<file path="src/rtl/cp0_pkg.sv">
// Shared CP0 constants: register numbers, exception codes, Status/Cause bit
// positions and the redirect state machine encoding.
package cp0_pkg;

  localparam logic [4:0] CP0_COUNT   = 5'd9;
  localparam logic [4:0] CP0_COMPARE = 5'd11;
  localparam logic [4:0] CP0_STATUS  = 5'd12;
  localparam logic [4:0] CP0_CAUSE   = 5'd13;
  localparam logic [4:0] CP0_EPC     = 5'd14;

  localparam logic [4:0] EXC_INT = 5'd0;
  localparam logic [4:0] EXC_RI  = 5'd10;
  localparam logic [4:0] EXC_OV  = 5'd12;
  localparam logic [4:0] EXC_DZ  = 5'd15;

  localparam int STATUS_IE_BIT  = 0;
  localparam int STATUS_EXL_BIT = 1;
  localparam int STATUS_IM_LO   = 8;
  localparam int CAUSE_EXC_LO   = 2;
  localparam int CAUSE_IP_LO    = 8;

  typedef enum logic {
    ST_RUN      = 1'b0,
    ST_REDIRECT = 1'b1
  } cp0_state_e;

  // Reserved source encoding 11 is reported as an undefined instruction.
  function automatic logic [4:0] exc_code(input logic [1:0] sel);
    case (sel)
      2'b00:   exc_code = EXC_OV;
      2'b10:   exc_code = EXC_DZ;
      default: exc_code = EXC_RI;
    endcase
  endfunction

endpackage

</file>
<file path="src/rtl/cp0_timer.sv">
// CP0 Count/Compare timer with a sticky pending flag that only a Compare
// write clears.
module cp0_timer
  import cp0_pkg::*;
(
  input  logic        clk,
  input  logic        rst_n,
  input  logic        count_we,
  input  logic        compare_we,
  input  logic [31:0] wdata,
  output logic [31:0] count_o,
  output logic [31:0] compare_o,
  output logic        pending_o
);

  logic [31:0] count_q;
  logic [31:0] compare_q;
  logic        pending_q;

  always_ff @(posedge clk or negedge rst_n) begin
    if (!rst_n) begin
      count_q   <= '0;
      compare_q <= '0;
      pending_q <= 1'b0;
    end else begin
      count_q <= count_we ? wdata : count_q + 32'd1;
      // A Compare write wins over a match seen in the same cycle.
      if (compare_we) begin
        compare_q <= wdata;
        pending_q <= 1'b0;
      end else if (count_q == compare_q) begin
        pending_q <= 1'b1;
      end
    end
  end

  assign count_o   = count_q;
  assign compare_o = compare_q;
  assign pending_o = pending_q;

endmodule

</file>
<file path="src/rtl/cp0_exception_unit.sv">
// Coprocessor-0 responder: Status/Cause/EPC state, event arbitration and the
// one-cycle PC redirect towards the vector or back to EPC.
module cp0_exception_unit
  import cp0_pkg::*;
#(
  parameter logic [31:0] VECTOR_ADDR  = 32'h8000_0180,
  parameter logic [31:0] RESET_STATUS = 32'h0000_0000
) (
  input  logic        clk,
  input  logic        rst_n,
  input  logic        instr_valid_i,
  input  logic [31:0] instr_pc_i,
  input  logic        exception_i,
  input  logic [1:0]  cause_sel_i,
  input  logic        cp0_write_i,
  input  logic [4:0]  cp0_addr_i,
  input  logic [31:0] cp0_wdata_i,
  input  logic        eret_i,
  input  logic        irq_i,
  output logic [31:0] cp0_rdata_o,
  output logic        redirect_o,
  output logic [31:0] redirect_pc_o,
  output logic        exl_o,
  output logic        timer_irq_o
);

  logic        status_ie_q;
  logic        status_exl_q;
  logic [7:0]  status_im_q;
  logic [4:0]  exc_code_q;
  logic [1:0]  ip_sw_q;
  logic [31:0] epc_q;
  logic        irq_meta_q;
  logic        irq_sync_q;

  cp0_state_e  state_q, state_d;
  logic [31:0] redirect_pc_q, redirect_pc_d;

  logic [31:0] count;
  logic [31:0] compare;
  logic        timer_pending;
  logic [7:0]  ip;
  logic        in_run;
  logic        take_exc;
  logic        take_int;
  logic        take_eret;
  logic        any_event;
  logic        mtc0_we;

  assign ip        = {timer_pending, 4'b0000, irq_sync_q, ip_sw_q};
  assign in_run    = (state_q == ST_RUN);
  assign take_exc  = in_run & instr_valid_i & exception_i;
  assign take_int  = in_run & instr_valid_i & ~exception_i & status_ie_q &
                     ~status_exl_q & (|(ip & status_im_q));
  assign take_eret = in_run & eret_i & ~take_exc & ~take_int;
  assign any_event = take_exc | take_int | take_eret;
  assign mtc0_we   = cp0_write_i & ~any_event;

  cp0_timer u_timer (
    .clk        (clk),
    .rst_n      (rst_n),
    .count_we   (mtc0_we && (cp0_addr_i == CP0_COUNT)),
    .compare_we (mtc0_we && (cp0_addr_i == CP0_COMPARE)),
    .wdata      (cp0_wdata_i),
    .count_o    (count),
    .compare_o  (compare),
    .pending_o  (timer_pending)
  );

  always_ff @(posedge clk or negedge rst_n) begin
    if (!rst_n) begin
      irq_meta_q <= 1'b0;
      irq_sync_q <= 1'b0;
    end else begin
      irq_meta_q <= irq_i;
      irq_sync_q <= irq_meta_q;
    end
  end

  always_ff @(posedge clk or negedge rst_n) begin
    if (!rst_n) begin
      status_ie_q  <= RESET_STATUS[STATUS_IE_BIT];
      status_exl_q <= RESET_STATUS[STATUS_EXL_BIT];
      status_im_q  <= RESET_STATUS[STATUS_IM_LO +: 8];
      exc_code_q   <= '0;
      ip_sw_q      <= '0;
      epc_q        <= '0;
    end else if (take_exc || take_int) begin
      exc_code_q   <= take_exc ? exc_code(cause_sel_i) : EXC_INT;
      status_exl_q <= 1'b1;
      // Nested exceptions keep the return address of the outer one.
      if (!status_exl_q) epc_q <= instr_pc_i;
    end else if (take_eret) begin
      status_exl_q <= 1'b0;
    end else if (mtc0_we) begin
      case (cp0_addr_i)
        CP0_STATUS: begin
          status_ie_q  <= cp0_wdata_i[STATUS_IE_BIT];
          status_exl_q <= cp0_wdata_i[STATUS_EXL_BIT];
          status_im_q  <= cp0_wdata_i[STATUS_IM_LO +: 8];
        end
        CP0_CAUSE: ip_sw_q <= cp0_wdata_i[CAUSE_IP_LO +: 2];
        CP0_EPC:   epc_q   <= cp0_wdata_i;
        default: ;
      endcase
    end
  end

  always_ff @(posedge clk or negedge rst_n) begin
    if (!rst_n) begin
      state_q       <= ST_RUN;
      redirect_pc_q <= '0;
    end else begin
      state_q       <= state_d;
      redirect_pc_q <= redirect_pc_d;
    end
  end

  always_comb begin
    state_d       = state_q;
    redirect_pc_d = redirect_pc_q;
    redirect_o    = 1'b0;
    case (state_q)
      ST_RUN: begin
        if (any_event) begin
          state_d       = ST_REDIRECT;
          redirect_pc_d = take_eret ? epc_q : VECTOR_ADDR;
        end
      end
      ST_REDIRECT: begin
        redirect_o = 1'b1;
        state_d    = ST_RUN;
      end
      default: state_d = ST_RUN;
    endcase
  end

  always_comb begin
    cp0_rdata_o = '0;
    case (cp0_addr_i)
      CP0_COUNT:   cp0_rdata_o = count;
      CP0_COMPARE: cp0_rdata_o = compare;
      CP0_STATUS:  cp0_rdata_o = {16'h0000, status_im_q, 6'b000000,
                                  status_exl_q, status_ie_q};
      CP0_CAUSE:   cp0_rdata_o = {16'h0000, ip, 1'b0, exc_code_q, 2'b00};
      CP0_EPC:     cp0_rdata_o = epc_q;
      default:     cp0_rdata_o = '0;
    endcase
  end

  assign redirect_pc_o = redirect_pc_q;
  assign exl_o         = status_exl_q;
  assign timer_irq_o   = timer_pending;

endmodule

</file>
<file path="config.mk">
export PLATFORM = ihp-sg13g2
export DESIGN_NAME = cp0_exception_unit
export DESIGN_NICKNAME = d
export VERILOG_FILES = /design/src/rtl/cp0_pkg.sv /design/src/rtl/cp0_timer.sv /design/src/rtl/cp0_exception_unit.sv
export SDC_FILE = /design/constraint.sdc
export NUM_CORES = 1
export LEC_CHECK = 0
export ABC_AREA = 1
export BUFFER_PORTS_ARGS = -buffer_cell sg13g2_buf_2
export CORE_ASPECT_RATIO = 0.9
export CORE_MARGIN = 20
export CORE_UTILIZATION = 45
export CTS_BUF_LIST = sg13g2_buf_4
export DETAILED_ROUTE_END_ITERATION = 8
export GPL_ROUTABILITY_DRIVEN = 0
export PLACE_DENSITY = 0.79
export SLEW_MARGIN = 20
export SYNTH_ARGS = -nofsm -noshare
export SYNTH_HDL_FRONTEND = slang
export SYNTH_SLANG_ARGS = --single-unit
</file>
<file path="constraint.sdc">
create_clock -name clk -period 2.86 [get_ports clk]
set_input_delay 0.429 -clock clk [delete_from_list [all_inputs] [get_ports clk]]
set_output_delay 0.429 -clock clk [all_outputs]
set_load 0.02 [all_outputs]
</file>
Yosys cells after proc, flatten, opt, wreduce, memory -nomap -nowiden:

Cells that the tools add are included.

* $add $sub $neg: 1
* eq/ne operators: 9
* muxes and demuxes: 19
* bitwise logic cells: 21
* reductions and logical operators: 15

Operators by type and width (number)
* 32-bit two-way mux: 7
* 32-bit case mux with 5 select lines: 1
* 32-bit by 1-bit adder with 32-bit output, second input constant: 1
* 32-bit == test: 1
* 5-bit by 4-bit == test with 1-bit output, second input constant: 5
* 4-bit AND reduction: 3
* 1-bit bitwise AND: 10
* 8-bit bitwise AND: 1
* 1-bit two-way mux: 8
* 1-bit NOT: 8
* 8-bit OR reduction: 1
* 3-bit case mux with 2 select lines: 1
* 2-bit nonzero test: 3
* 3-bit nonzero test: 2
* 5-bit two-way mux: 1
* 2-bit AND reduction: 2
* 2-bit == test, second input constant: 1
* 1-bit logical AND: 2
* 2-bit zero test: 1
* 2-bit by 1-bit inequality test with 1-bit output, second input constant: 1
* 2-bit inequality test, second input constant: 1
* 1-bit bitwise OR: 2
* 1-bit case mux with 2 select lines: 1
* 1-bit logical OR: 1

* register bits after elaboration: 149
* input bits: 78
* output and inout bits: 67
* logic and storage cells: 78

Depth between registers and ports, before layout:

Gate-level depths: netlist of run 1.

* depth after elaboration: 14
* depth in mapped cells: 15
* depth with buffers taken out: 14

Hierarchy:

A second synthesis of run 1 with hierarchy kept.

* cell total of the unflattened synthesis: 983
* area total of the unflattened synthesis: 14339.7 um^2

Modules (own cells, without submodules)
* cp0_exception_unit: times used 1, cells an instance 613, area an instance 8432.2 um^2, seq. area each 4066.1 um^2
* cp0_timer: times used 1, cells an instance 370, area an instance 5907.5 um^2, seq. area each 3184.3 um^2

Worst setup path before layout of run 1:

OpenSTA, ideal clock, no wires.

* path kind: reg2reg
* start point: register u_timer.count_q[0] (netlist: u_timer.count_o[0])
* end point: register u_timer.count_q[31] (netlist: u_timer.count_o[31])
* library setup time: 0.117 ns
* data arrival time: 2.201 ns
* required time: 2.743 ns
* setup slack: 0.541 ns
* stages on the path, launching flop included: 16
* buffers on the path: 1
* clock period less this slack: 2.319 ns
* cell sequence: dfrbpq_1 > buf_8 > nand3_1 > nor3_2 > nand4_1 > nor3_2 > nand4_1 > nor3_2 > nand4_1 > nor3_2 > nand4_1 > nor3_2 > nand3_1 > nand2b_2 > nand3_1 > nand2_1

* cells in the longest elaborated chain, start to end: 2

Ends and longest elaborated chain
* start, declared: line cp0_timer.sv:16 `logic [31:0] count_q;`
* start signal, assigned: line cp0_timer.sv:26 `count_q <= count_we ? wdata : count_q + 32'd1;`
* 32-bit by 1-bit adder with 32-bit output: line cp0_timer.sv:26
* 32-bit two-way mux: line cp0_timer.sv:26

No other way between the ends.
A chain may end at the register's enable or synchronous reset.

Worst setup path after layout of run 1:

Same ends and word-level chain as after synthesis.

==> results of run 1 <==
kinds of logic after synthesis:
group | Yosys count
AO/OA/AOI/OAI | 214
XOR/XNOR | 38
buffers and inverters | 150
flip-flops | 148
multiplexers | 1
AND/OR/NAND/NOR | 353
state kept, by name, indices dropped and copies added (netlist names):
signal and count:
irq_sync_q 1, ip_sw_q 2, u_timer.count_o 32, redirect_pc_o 32, epc_q 32, status_ie_q 1
irq_meta_q 1, u_timer.pending_o 1, status_im_q 8, exl_o 1, state_q 1, u_timer.compare_o 32
exc_code_q 4
per-layer routing:
metal	track usage (%)	wire, µm	up-vias
Metal1	-	-	3577
Metal2	21.23	15190	3053
Metal3	15.81	15500	217
Metal4	0.1451	1503	2
Metal5	0	2	-
worst max-delay path by stage:
| stage | startpoint | to | slack, ps | depth (start not counted) |
|---|---|---|---|---|
| floorplan | u_timer.count_o[0] | u_timer.count_o[31] | 540 | 15 |
| global placement | u_timer.count_o[0] | u_timer.count_o[31] | 360 | 14 |
| detailed placement | u_timer.count_o[0] | u_timer.count_o[31] | 220 | 14 |
| CTS | u_timer.count_o[0] | u_timer.count_o[31] | 200 | 14 |
| global route | u_timer.count_o[0] | u_timer.count_o[31] | 6 | 16 |
| finish | u_timer.count_o[0] | u_timer.count_o[31] | 260 | 16 |
synthesized netlist by cell type:
cell type and instances:
nand2_1 205, xor2_1 24, nand4_1 11, nand2b_2 1
buf_1 46, or2_2 2, nor3_2 5, nor2b_1 5
a21oi_1 47, dfrbpq_1 148, a21o_1 3, and3_1 1
buf_4 1, nor2_1 54, nand2b_1 9, nor2_2 1
nand3b_1 11, nor4_1 6, xnor2_1 14, nor3_1 5
nand3_1 35, o21ai_1 134, nand2_2 1, inv_1 101
mux2_1 1, a221oi_1 1, buf_8 2, and2_1 1
a22oi_1 29
worst reg2reg max path, stage by stage (launching register included):
cell      delay (ps)
dfrbpq_1         260
nand3_1          120
buf_4            110
nor3_2           110
nand4_1          190
nor3_2           180
nand4_1          260
nor3_2           140
nand4_1          190
nor3_2           150
nand4_1          140
buf_2            120
nor3_2           160
nand3_1          180
nand2b_2          60
nand3_1           70
nand2_1           50
cell type report:
cell class              instances  area (µm²)  area share (%)
clock buffers                  49       711.2           4.429
clock inverters                12       65.32          0.4067
inverters                     101       549.8           3.423
multi-input cells             606        5436           33.85
flip-flops and latches        148        7250           45.15
repair buffers                243        2047           12.74
stage by stage:
stage | utilization [%] | hold WS (ps) | setup WS, ps
2_1_floorplan | - | 183.6 | 541.3
3_3_place_gp | 52.51 | 185.3 | 360.2
3_5_place_dp | 52.51 | 190.9 | 224.4
4_1_cts | 55.18 | 105.1 | 201.2
5_1_grt | 55.31 | 69.56 | 6.265
6_report | 55.31 | 124.5 | 257.0
where the power goes:
part           total, mW  internal (mW)  switching, mW
Clock               1.17          0.637          0.532
Sequential          3.66           3.40          0.262
Combinational      0.859          0.369          0.490
Total               5.69           4.40           1.28
==> summary.txt, run 1 <==
Finish
  • Most common cell after layout, fill and taps aside: nand2_1
  • Share of cells above drive strength 1: 18.03%
  • Fill cells: 1,656
  • Final nets: 1,227
  • Fin area: 16,060 µm²
  • Antenna cell count: 0
  • Most frequent cells in the layout: 205 x nand2_1, 148 x dfrbpq_1, 148 x buf_2, 134 x o21ai_1, 113 x inv_1
  • Fin cells: 1,159
  • Layout area overhead: 17.81%

CTS
  • Worst-path clk slew: 40 ps
  • Clock Path Buffers: 3
  • CTS tree: done
  • Setup bufs post-CTS: 0
  • Worst-skew pair later-pin latency: 400 ps
  • Total number of H-tree levels: 5
  • CTS sink count: 148
  • CTS hold repair buffers: 0
  • # resized after CTS: 0
  • Root Driver: buf_4
  • Clock buffer count from CTS: 49

Place
  • Final HPWL DP: 26,430 µm
  • Placed Instances: 1,094
  • I/O Buffers: 144
  • Area post-placement: 15,240 µm²

Timing
  • Final min period: 2603 ps
  • Final setup vio count: 0
  • Fin. Hold Viols: 0
  • Max-fanout violation count: 1
  • RSZ-0062 raised after global routing: false
  • Fmax: 384.2 MHz
  • Relative slew margins: 74.78%
  • Slew Viols, Final: 0
  • Fin Setup TNS: 0 ps
  • Fin crit share: 91.01%
  • Skew final: 14.34 ps
  • Slew @ Worst Pin: 632.5 ps

Drt
  • Via density: 5.909
  • Via count: 6,849
  • Wire length per cell: 27.78 µm
  • Initial DRC Count: 454
  • Post-DRT Antenna Nets: 0
  • First-pass detailed-route iteration total: 5
  • # DRC: 0
  • Wirelength, routed: 32,200 µm

Floorplan
  • Horiz. Die Dim: 223.5 µm
  • Die area: 45,840 µm²
  • Row cnt: 42
  • Well Taps: 0
  • Initial core utilization: 46.95%
  • Vert. Die Dim: 205.1 µm
  • Core Region: 29,030 µm²
  • I/O pin count: 145

Setup path
  • Worst Path Buf+Inv: 2
  • Crit Path Max Fanout: 6
  • CP max stage cell: dfrbpq_1
  • Crit path max-delay family: simple AND/OR/NAND/NOR gates
  • Startpoint Class: flop
  • R2r worst-path depth: 16
  • R2R setup slack: 260 ps
  • CP peak stage delay: 260 ps
  • Most used cell, CP: nor3_2
  • CP endpoint kind: flop
  • CP arrival: 2880 ps
  • Critical path class: flop to flop
  • Reg-to-reg endpoint: u_timer.count_o[31]
  • RR Startpoint: u_timer.count_o[0]
  • Crit path required time: 3130 ps
  • Crit path cell chain: nand3_1 -> buf_4 -> nor3_2 -> nand4_1 -> nor3_2 -> nand4_1 -> nor3_2 -> nand4_1 -> nor3_2 -> nand4_1 -> buf_2 -> nor3_2 -> nand3_1 -> nand2b_2 -> nand3_1 -> nand2_1

Global routing
  • Total Routing Usage GR: 9.146%
  • Grt total ovfl: 0
  • First-pass GRT wire length: 46,990 µm
  • Antenna violations before repair: 0
  • Largest net degree at the start of global routing: 17
  • Vias in the first global route: 6,751

Synthesis
  • Synthesized Nets: 982
  • Flops & latches, synth: 148
  • Avg Cell Area, Syn: 15.08 µm²
  • Synthesized area: 13,630 µm²
  • Mapped Cells: 904
  • Largest cells by area after synthesis: dfrbpq_1 53%, nand2_1 11%, o21ai_1 8.9%
  • Simple-gate portion of the synthesized area: 20.95%
  • Xor and xnor fraction of the mapped netlist area: 4.047%
  • Combinational family with the most area after synthesis: simple AND/OR/NAND/NOR gates
  • Sequential share of the synthesized area: 53.19%
  • Complex-gate fraction of the synthesized area: 14.74%
  • Netlist cell types: 29
  • Cell taking the most area after synthesis: dfrbpq_1
  • Post-synth top area share: 53.19%
  • Mux share of post-synthesis cell area: 0.1331%
  • Ys Warns: 1

Hold path
  • HP Class: primary input to flop
  • WHS Endpoint: irq_meta_q
  • Hold Crit Start: irq_i
  • Hold Path Stages: 1

Flow run
  • Max-cap violations: 0

Status
  • Outcome: complete, but fails checks
  • Failing checks: max-fanout violations

Pwr
  • Leakage: 885.3 nW
  • Maximum VDD drop: 6.437 mV
  • Tot Pwr: 5.687 mW
  • P per Cell Area: 354.1 nW/µm²
Power figures use the tool's default switching activity.
==> inputs of run 2 (changes only) <==
- PLACE_DENSITY: 0.79 -> 0.68
==> run 2 against run 1 <==
  * Count of clock-buffer cells in the layout unchanged
  * Largest cell class unchanged
  * Wire length rose by 2.0%
  * Setup slack worse by 29 ps
  * Global-route usage rose by 0.34 points
  * Via count down 0.69%
  * Clock skew is 2.3 ps higher
  * The flow still finishes with violations (max-fanout violations)
  * Worst hold slack got worse by 1.7 ps
  * Critical path depth did not move
  * Flip-flop and latch count stayed put
  * Final cell count increased by 0.43%
  * Die area stayed put
==> summary.txt, run 2 (synthesis gave the netlist of run 1 again) <==
Drt
  • Via count: 6,802 (-0.69%)
  • # DRC: 0 (unchanged)
  • Wirelength, routed: 32,860 µm (+2.0%)
  • Post-DRT Antenna Nets: 0 (unchanged)
  • Top Layer Used: Metal4
  • Via density: 5.844 (-1.1%)
  • Initial DRC Count: 357 (-21%)
  • WL Metal3: 16,810 µm (+8.4%)
  • Metal4 routed WL: 848 µm (-44%)
  • First-pass detailed-route iteration total: 4 (-1)
  • Wire length per cell: 28.23 µm (+1.6%)
  • WL Metal2: 15,200 µm (about the same)

Finish
  • Share of cells above drive strength 1: 18.38% (+0.35 points)
  • Layout area overhead: 18.35%
  • Antenna cell count: 0 (unchanged)
  • Final nets: 1,232 (+0.41%)
  • Most frequent cells in the layout: 205 x nand2_1, 151 x buf_2, 148 x dfrbpq_1, 134 x o21ai_1, 113 x inv_1
  • Most common cell after layout, fill and taps aside: nand2_1

Setup path
  • Most used cell, CP: nor3_2
  • CP max stage cell: dfrbpq_1
  • Crit Path Max Fanout: 6 (unchanged)
  • Critical path class: flop to flop
  • CP peak stage delay: 260 ps (about the same)
  • CP arrival: 2900 ps (+20 ps)
  • R2R setup slack: 230 ps (-30 ps)
  • Crit path required time: 3130 ps (about the same)
  • Startpoint Class: flop
  • Crit path cell chain: nand3_1 -> nor3_2 -> nand4_1 -> nor3_2 -> nand4_1 -> buf_2 -> nor3_2 -> nand4_1 -> nor3_2 -> nand4_1 -> buf_2 -> nor3_2 -> nand3_1 -> nand2b_2 -> nand3_1 -> nand2_1
  • CP endpoint kind: flop

Timing
  • Fin crit share: 92.02% (+1.0 points)
  • Max-fanout violation count: 1 (unchanged)
  • Fin Setup TNS: 0 ps (unchanged)
  • Slew @ Worst Pin: 684.8 ps (+52.35 ps)
  • Hold slack final: 122.9 ps (-1.674 ps)
  • Relative slew margins: 72.69% (-2.1 points)
  • Skew final: 16.61 ps (+2.275 ps)
  • Final min period: 2632 ps (+28.86 ps)
  • Final setup vio count: 0 (unchanged)
  • Slew Viols, Final: 0 (unchanged)
  • Fmax: 380.0 MHz (-1.1%)
  • Fin. Hold Viols: 0 (unchanged)

Floorplan
  • Die area: 45,840 µm² (unchanged)
  • Horiz. Die Dim: 223.5 µm (unchanged)
  • Vert. Die Dim: 205.1 µm (unchanged)
  • Core Region: 29,030 µm² (unchanged)
  • Row cnt: 42 (unchanged)
  • Well Taps: 0 (unchanged)
  • Initial core utilization: 46.95% (unchanged)
  • I/O pin count: 145 (unchanged)

Place
  • I/O Buffers: 144 (unchanged)
  • Final HPWL DP: 26,990 µm (+2.1%)

CTS
  • Worst-path clk slew: 40 ps (about the same)
  • CTS sink count: 148 (unchanged)
  • CTS hold repair buffers: 0 (unchanged)
  • Clock buffer count from CTS: 49 (unchanged)
  • CTS tree: done
  • Total number of H-tree levels: 5 (unchanged)
  • Root Driver: buf_4
  • Clock Path Buffers: 3 (unchanged)
  • Worst-skew pair later-pin latency: 400 ps (about the same)

Pwr
  • Leakage: 881.4 nW (-0.44%)
  • P per Cell Area: 353.6 nW/µm² (-0.16%)
  • Maximum VDD drop: 6.749 mV (+4.8%)

Global routing
  • First-pass GRT wire length: 48,840 µm (+3.9%)
  • Vias in the first global route: 6,998 (+3.7%)
  • Antenna violations before repair: 0 (unchanged)
  • Total Routing Usage GR: 9.482% (+0.34 points)
  • Largest net degree at the start of global routing: 17 (unchanged)
  • Grt total ovfl: 0 (unchanged)

Status
  • Failing checks: max-fanout violations
  • Outcome: complete, but fails checks

Flow run
  • Max-cap violations: 0 (unchanged)

Hold path
  • HP Class: primary input to flop
-- run 2: where the power goes --
part	switching, mW	total [mW]	internal (mW)
combinational	0.491	0.862	0.370
sequential	0.269	3.67	3.40
clock	0.539	1.18	0.637
-- run 2: area by class of cell --
cell class,instances,area [µm²]
clock buffer,49,711.2
clock inverter,12,65.32
fill,1670,12900
inverter,101,549.8
multi-input combinational,606,5436
sequential,148,7250
timing repair buffer,248,2121
-- run 2: path summary, 6_finish.rpt --
| path | startpoint | cells after the start | to |
|---|---|---|---|
| max in group asynchronous | rst_n | 4 | u_timer.compare_o[24] |
| max | u_timer.count_o[0] | 16 | u_timer.count_o[31] |
| min reg2reg | irq_meta_q | 0 | irq_sync_q |
| min | irq_i | 1 | irq_meta_q |
| max reg2reg | u_timer.count_o[0] | 16 | u_timer.count_o[31] |
| min in group asynchronous | rst_n | 1 | u_timer.count_o[8] |
-- run 2: per-stage QoR --
stage                     instance area [µm²]  setup WS [ps]  instances  total power, mW  utilization [%]
after global routing                    16130         -19.91       1164            5.933            55.57
final                                   16130          228.2       1164            5.705            55.57
after CTS                               16100          171.8       1160            5.711            55.46
after detailed placement                15320          198.4       1099            4.552            52.78
after global placement                  15320          385.0       1099            4.534            52.78
after floorplan                         13630          541.3        904            4.150                -
-- run 2: repair_timing --
action | in CTS | in global routing
endpoints found under the hold margin | 0 | 0
setup buffers | 0 | 4
resized for setup | 0 | 0
setup endpoints to repair | 0 | 5
-- run 2: routing by layer --
metal | track usage, % | vias to the layer above
Metal5 | 0 | -
Metal1 | - | 3591
Metal4 | 0.2031 | 0
Metal3 | 17.26 | 132
Metal2 | 20.81 | 3079
-- run 2: critical path: cells and delay by family (launching register included) --
family | cells | cell delay, ps
AND/OR/NAND/NOR | 14 | 2000
flip-flops | 1 | 260
buffers and inverters | 2 | 250
==> inputs of run 3 (changes only) <==
--- a/constraint.sdc
+++ b/constraint.sdc
@@ -3,2 +3,2 @@
 set_output_delay 0.429 -clock clk [all_outputs]
-set_load 0.02 [all_outputs]
+set_load 0.05 [all_outputs]
==> run 3 against run 2 <==
  * The run still ends with max-fanout violations unresolved
  * Setup slack worse by 29 ps
  * Sequential power about the same
  * Non-clock buffer count down 4
  * Wire length about the same
  * Register-to-register slack worse by 30 ps
  * Sequential share of layout area up 0.23 points
  * Clock power about the same
  * Critical path type unchanged
  * Critical endpoint unchanged
  * Largest power group unchanged
==> summary.txt, run 3 (synthesis gave the netlist of run 1 again) <==
Finish
  • Share of cells above drive strength 1: 17.84% (-0.54 points)
  • Fin cells: 1,160 (-0.34%)
  • Layout area overhead: 17.76%
  • Most common cell after layout, fill and taps aside: nand2_1
  • Antenna cell count: 0 (unchanged)
  • Most frequent cells in the layout: 205 x nand2_1, 148 x dfrbpq_1, 148 x buf_2, 134 x o21ai_1, 113 x inv_1
  • Final nets: 1,228 (-0.32%)
  • Fin area: 16,050 µm² (-0.51%)

Hold path
  • Hold Path Stages: 1 (unchanged)
  • HP Class: primary input to flop

Timing
  • Fmax: 375.8 MHz (-1.1%)
  • Skew final: 12.75 ps (-3.858 ps)
  • Max-fanout violation count: 1 (unchanged)
  • Slew Viols, Final: 0 (unchanged)
  • Final setup vio count: 0 (unchanged)
  • Slew @ Worst Pin: 406.2 ps (-278.6 ps)
  • Fin Setup TNS: 0 ps (unchanged)
  • RSZ-0062 raised after global routing: false
  • Relative slew margins: 83.80% (+11 points)
  • Final min period: 2661 ps (+29.31 ps)
  • Fin crit share: 93.05% (+1.0 points)
  • Fin. Hold Viols: 0 (unchanged)

Setup path
  • CP max stage cell: nand4_1
  • Critical path class: flop to flop
  • Most used cell, CP: nor3_2
  • CP peak stage delay: 280 ps (+20 ps)
  • R2R setup slack: 200 ps (-30 ps)
  • CP endpoint kind: flop
  • Crit path required time: 3140 ps (about the same)
  • Startpoint Class: flop
  • CP arrival: 2940 ps (+40 ps)
  • Crit path cell chain: nand3_1 -> nor3_2 -> nand4_1 -> nor3_2 -> nand4_1 -> nor3_2 -> nand4_1 -> buf_2 -> nor3_2 -> nand4_1 -> nor3_2 -> nand3_1 -> nand2b_2 -> nand3_1 -> nand2_1
  • CP endpoint: u_timer.count_o[31]
  • Crit. Startpoint: u_timer.count_o[0]
  • Crit Path Max Fanout: 6 (unchanged)
  • R2r worst-path depth: 15 (-1)
  • Reg-to-reg endpoint: u_timer.count_o[31]
  • RR Startpoint: u_timer.count_o[0]

CTS
  • Root Driver: buf_4
  • CTS sink count: 148 (unchanged)
  • Worst-skew pair later-pin latency: 400 ps (about the same)
  • Total number of H-tree levels: 5 (unchanged)
  • Clock Path Buffers: 3 (unchanged)
  • CTS hold repair buffers: 0 (unchanged)
  • CTS tree: done
  • # resized after CTS: 0 (unchanged)
  • Setup bufs post-CTS: 0 (unchanged)
  • Clock buffer count from CTS: 49 (unchanged)
  • Worst-path clk slew: 40 ps (about the same)

Pwr
  • Leakage: 886.9 nW (+0.62%)
  • P per Cell Area: 363.4 nW/µm² (+2.8%)
  • Maximum VDD drop: 6.618 mV (-1.9%)

Global routing
  • Largest net degree at the start of global routing: 17 (unchanged)
  • Grt total ovfl: 0 (unchanged)
  • Antenna violations before repair: 0 (unchanged)
  • Vias in the first global route: 6,867 (-1.9%)
  • Total Routing Usage GR: 9.425% (-0.057 points)
  • First-pass GRT wire length: 48,120 µm (-1.5%)

Place
  • Final HPWL DP: 26,890 µm (-0.39%)
  • Area post-placement: 15,240 µm² (-0.52%)
  • Placed Instances: 1,095 (-0.36%)
  • I/O Buffers: 144 (unchanged)

Floorplan
  • Die area: 45,840 µm² (unchanged)
  • Core Region: 29,030 µm² (unchanged)
  • Row cnt: 42 (unchanged)
  • I/O pin count: 145 (unchanged)
  • Well Taps: 0 (unchanged)
  • Vert. Die Dim: 205.1 µm (unchanged)
  • Horiz. Die Dim: 223.5 µm (unchanged)
  • Initial core utilization: 46.95% (unchanged)

Flow run
  • Max-cap violations: 0 (unchanged)

Drt
  • Post-DRT Antenna Nets: 0 (unchanged)
  • Via count: 6,814 (+0.18%)
  • Initial DRC Count: 355 (-0.56%)
  • Via density: 5.874 (+0.52%)
  • # DRC: 0 (unchanged)
  • Wirelength, routed: 32,840 µm (about the same)
  • Wire length per cell: 28.31 µm (+0.29%)
  • First-pass detailed-route iteration total: 4 (unchanged)

Status
  • Failing checks: max-fanout violations
  • Outcome: complete, but fails checks
run 3: final cells by class:
class | instances | area [µm²]
multi-input cells | 606 | 5436
clock inverters | 12 | 65.32
flip-flops and latches | 148 | 7250
fillers | 1666 | 12980
repair buffers | 244 | 2039
inverters | 101 | 549.8
clock buffers | 49 | 711.2
run 3: worst max-delay path, delay by kind of cell (launching register included):
family        cells  cell delay, ps
simple gates     14            2120
buf+inv           1             140
flops             1             270
run 3: report_power, final:
group | total, mW | switching [mW] | internal [mW]
registers | 3.67 | 0.268 | 3.40
logic | 0.992 | 0.623 | 0.369
clock network | 1.18 | 0.538 | 0.637
total | 5.83 | 1.43 | 4.40
run 3: worst min path at each step:
stage | to | slack (ps) | start
finish | irq_meta_q | 120 | irq_i
global route | irq_meta_q | 80 | irq_i
CTS | irq_meta_q | 110 | irq_i
detailed placement | irq_sync_q | 190 | irq_meta_q
global placement | irq_sync_q | 180 | irq_meta_q
floorplan | irq_sync_q | 180 | irq_meta_q
run 3: through the flow:
stage	hold WS [ps]	utilization [%]	setup slack (ps)	power, mW
after floorplan	183.6	-	541.3	4.287
after CTS	109.5	55.18	92.09	5.837
final	121.4	55.29	198.9	5.834
after detailed placement	186.6	52.51	96.77	4.679
after global placement	183.8	52.51	240.2	4.663
after global routing	80.16	55.29	11.15	6.067
run 3: per-layer routing:
metal	vias up	global-route usage, %	routed length [µm]
Metal4	10	0.3578	1269
Metal1	3572	-	-
Metal3	198	17.38	16720
Metal2	3034	20.25	14810
Metal5	-	0	40
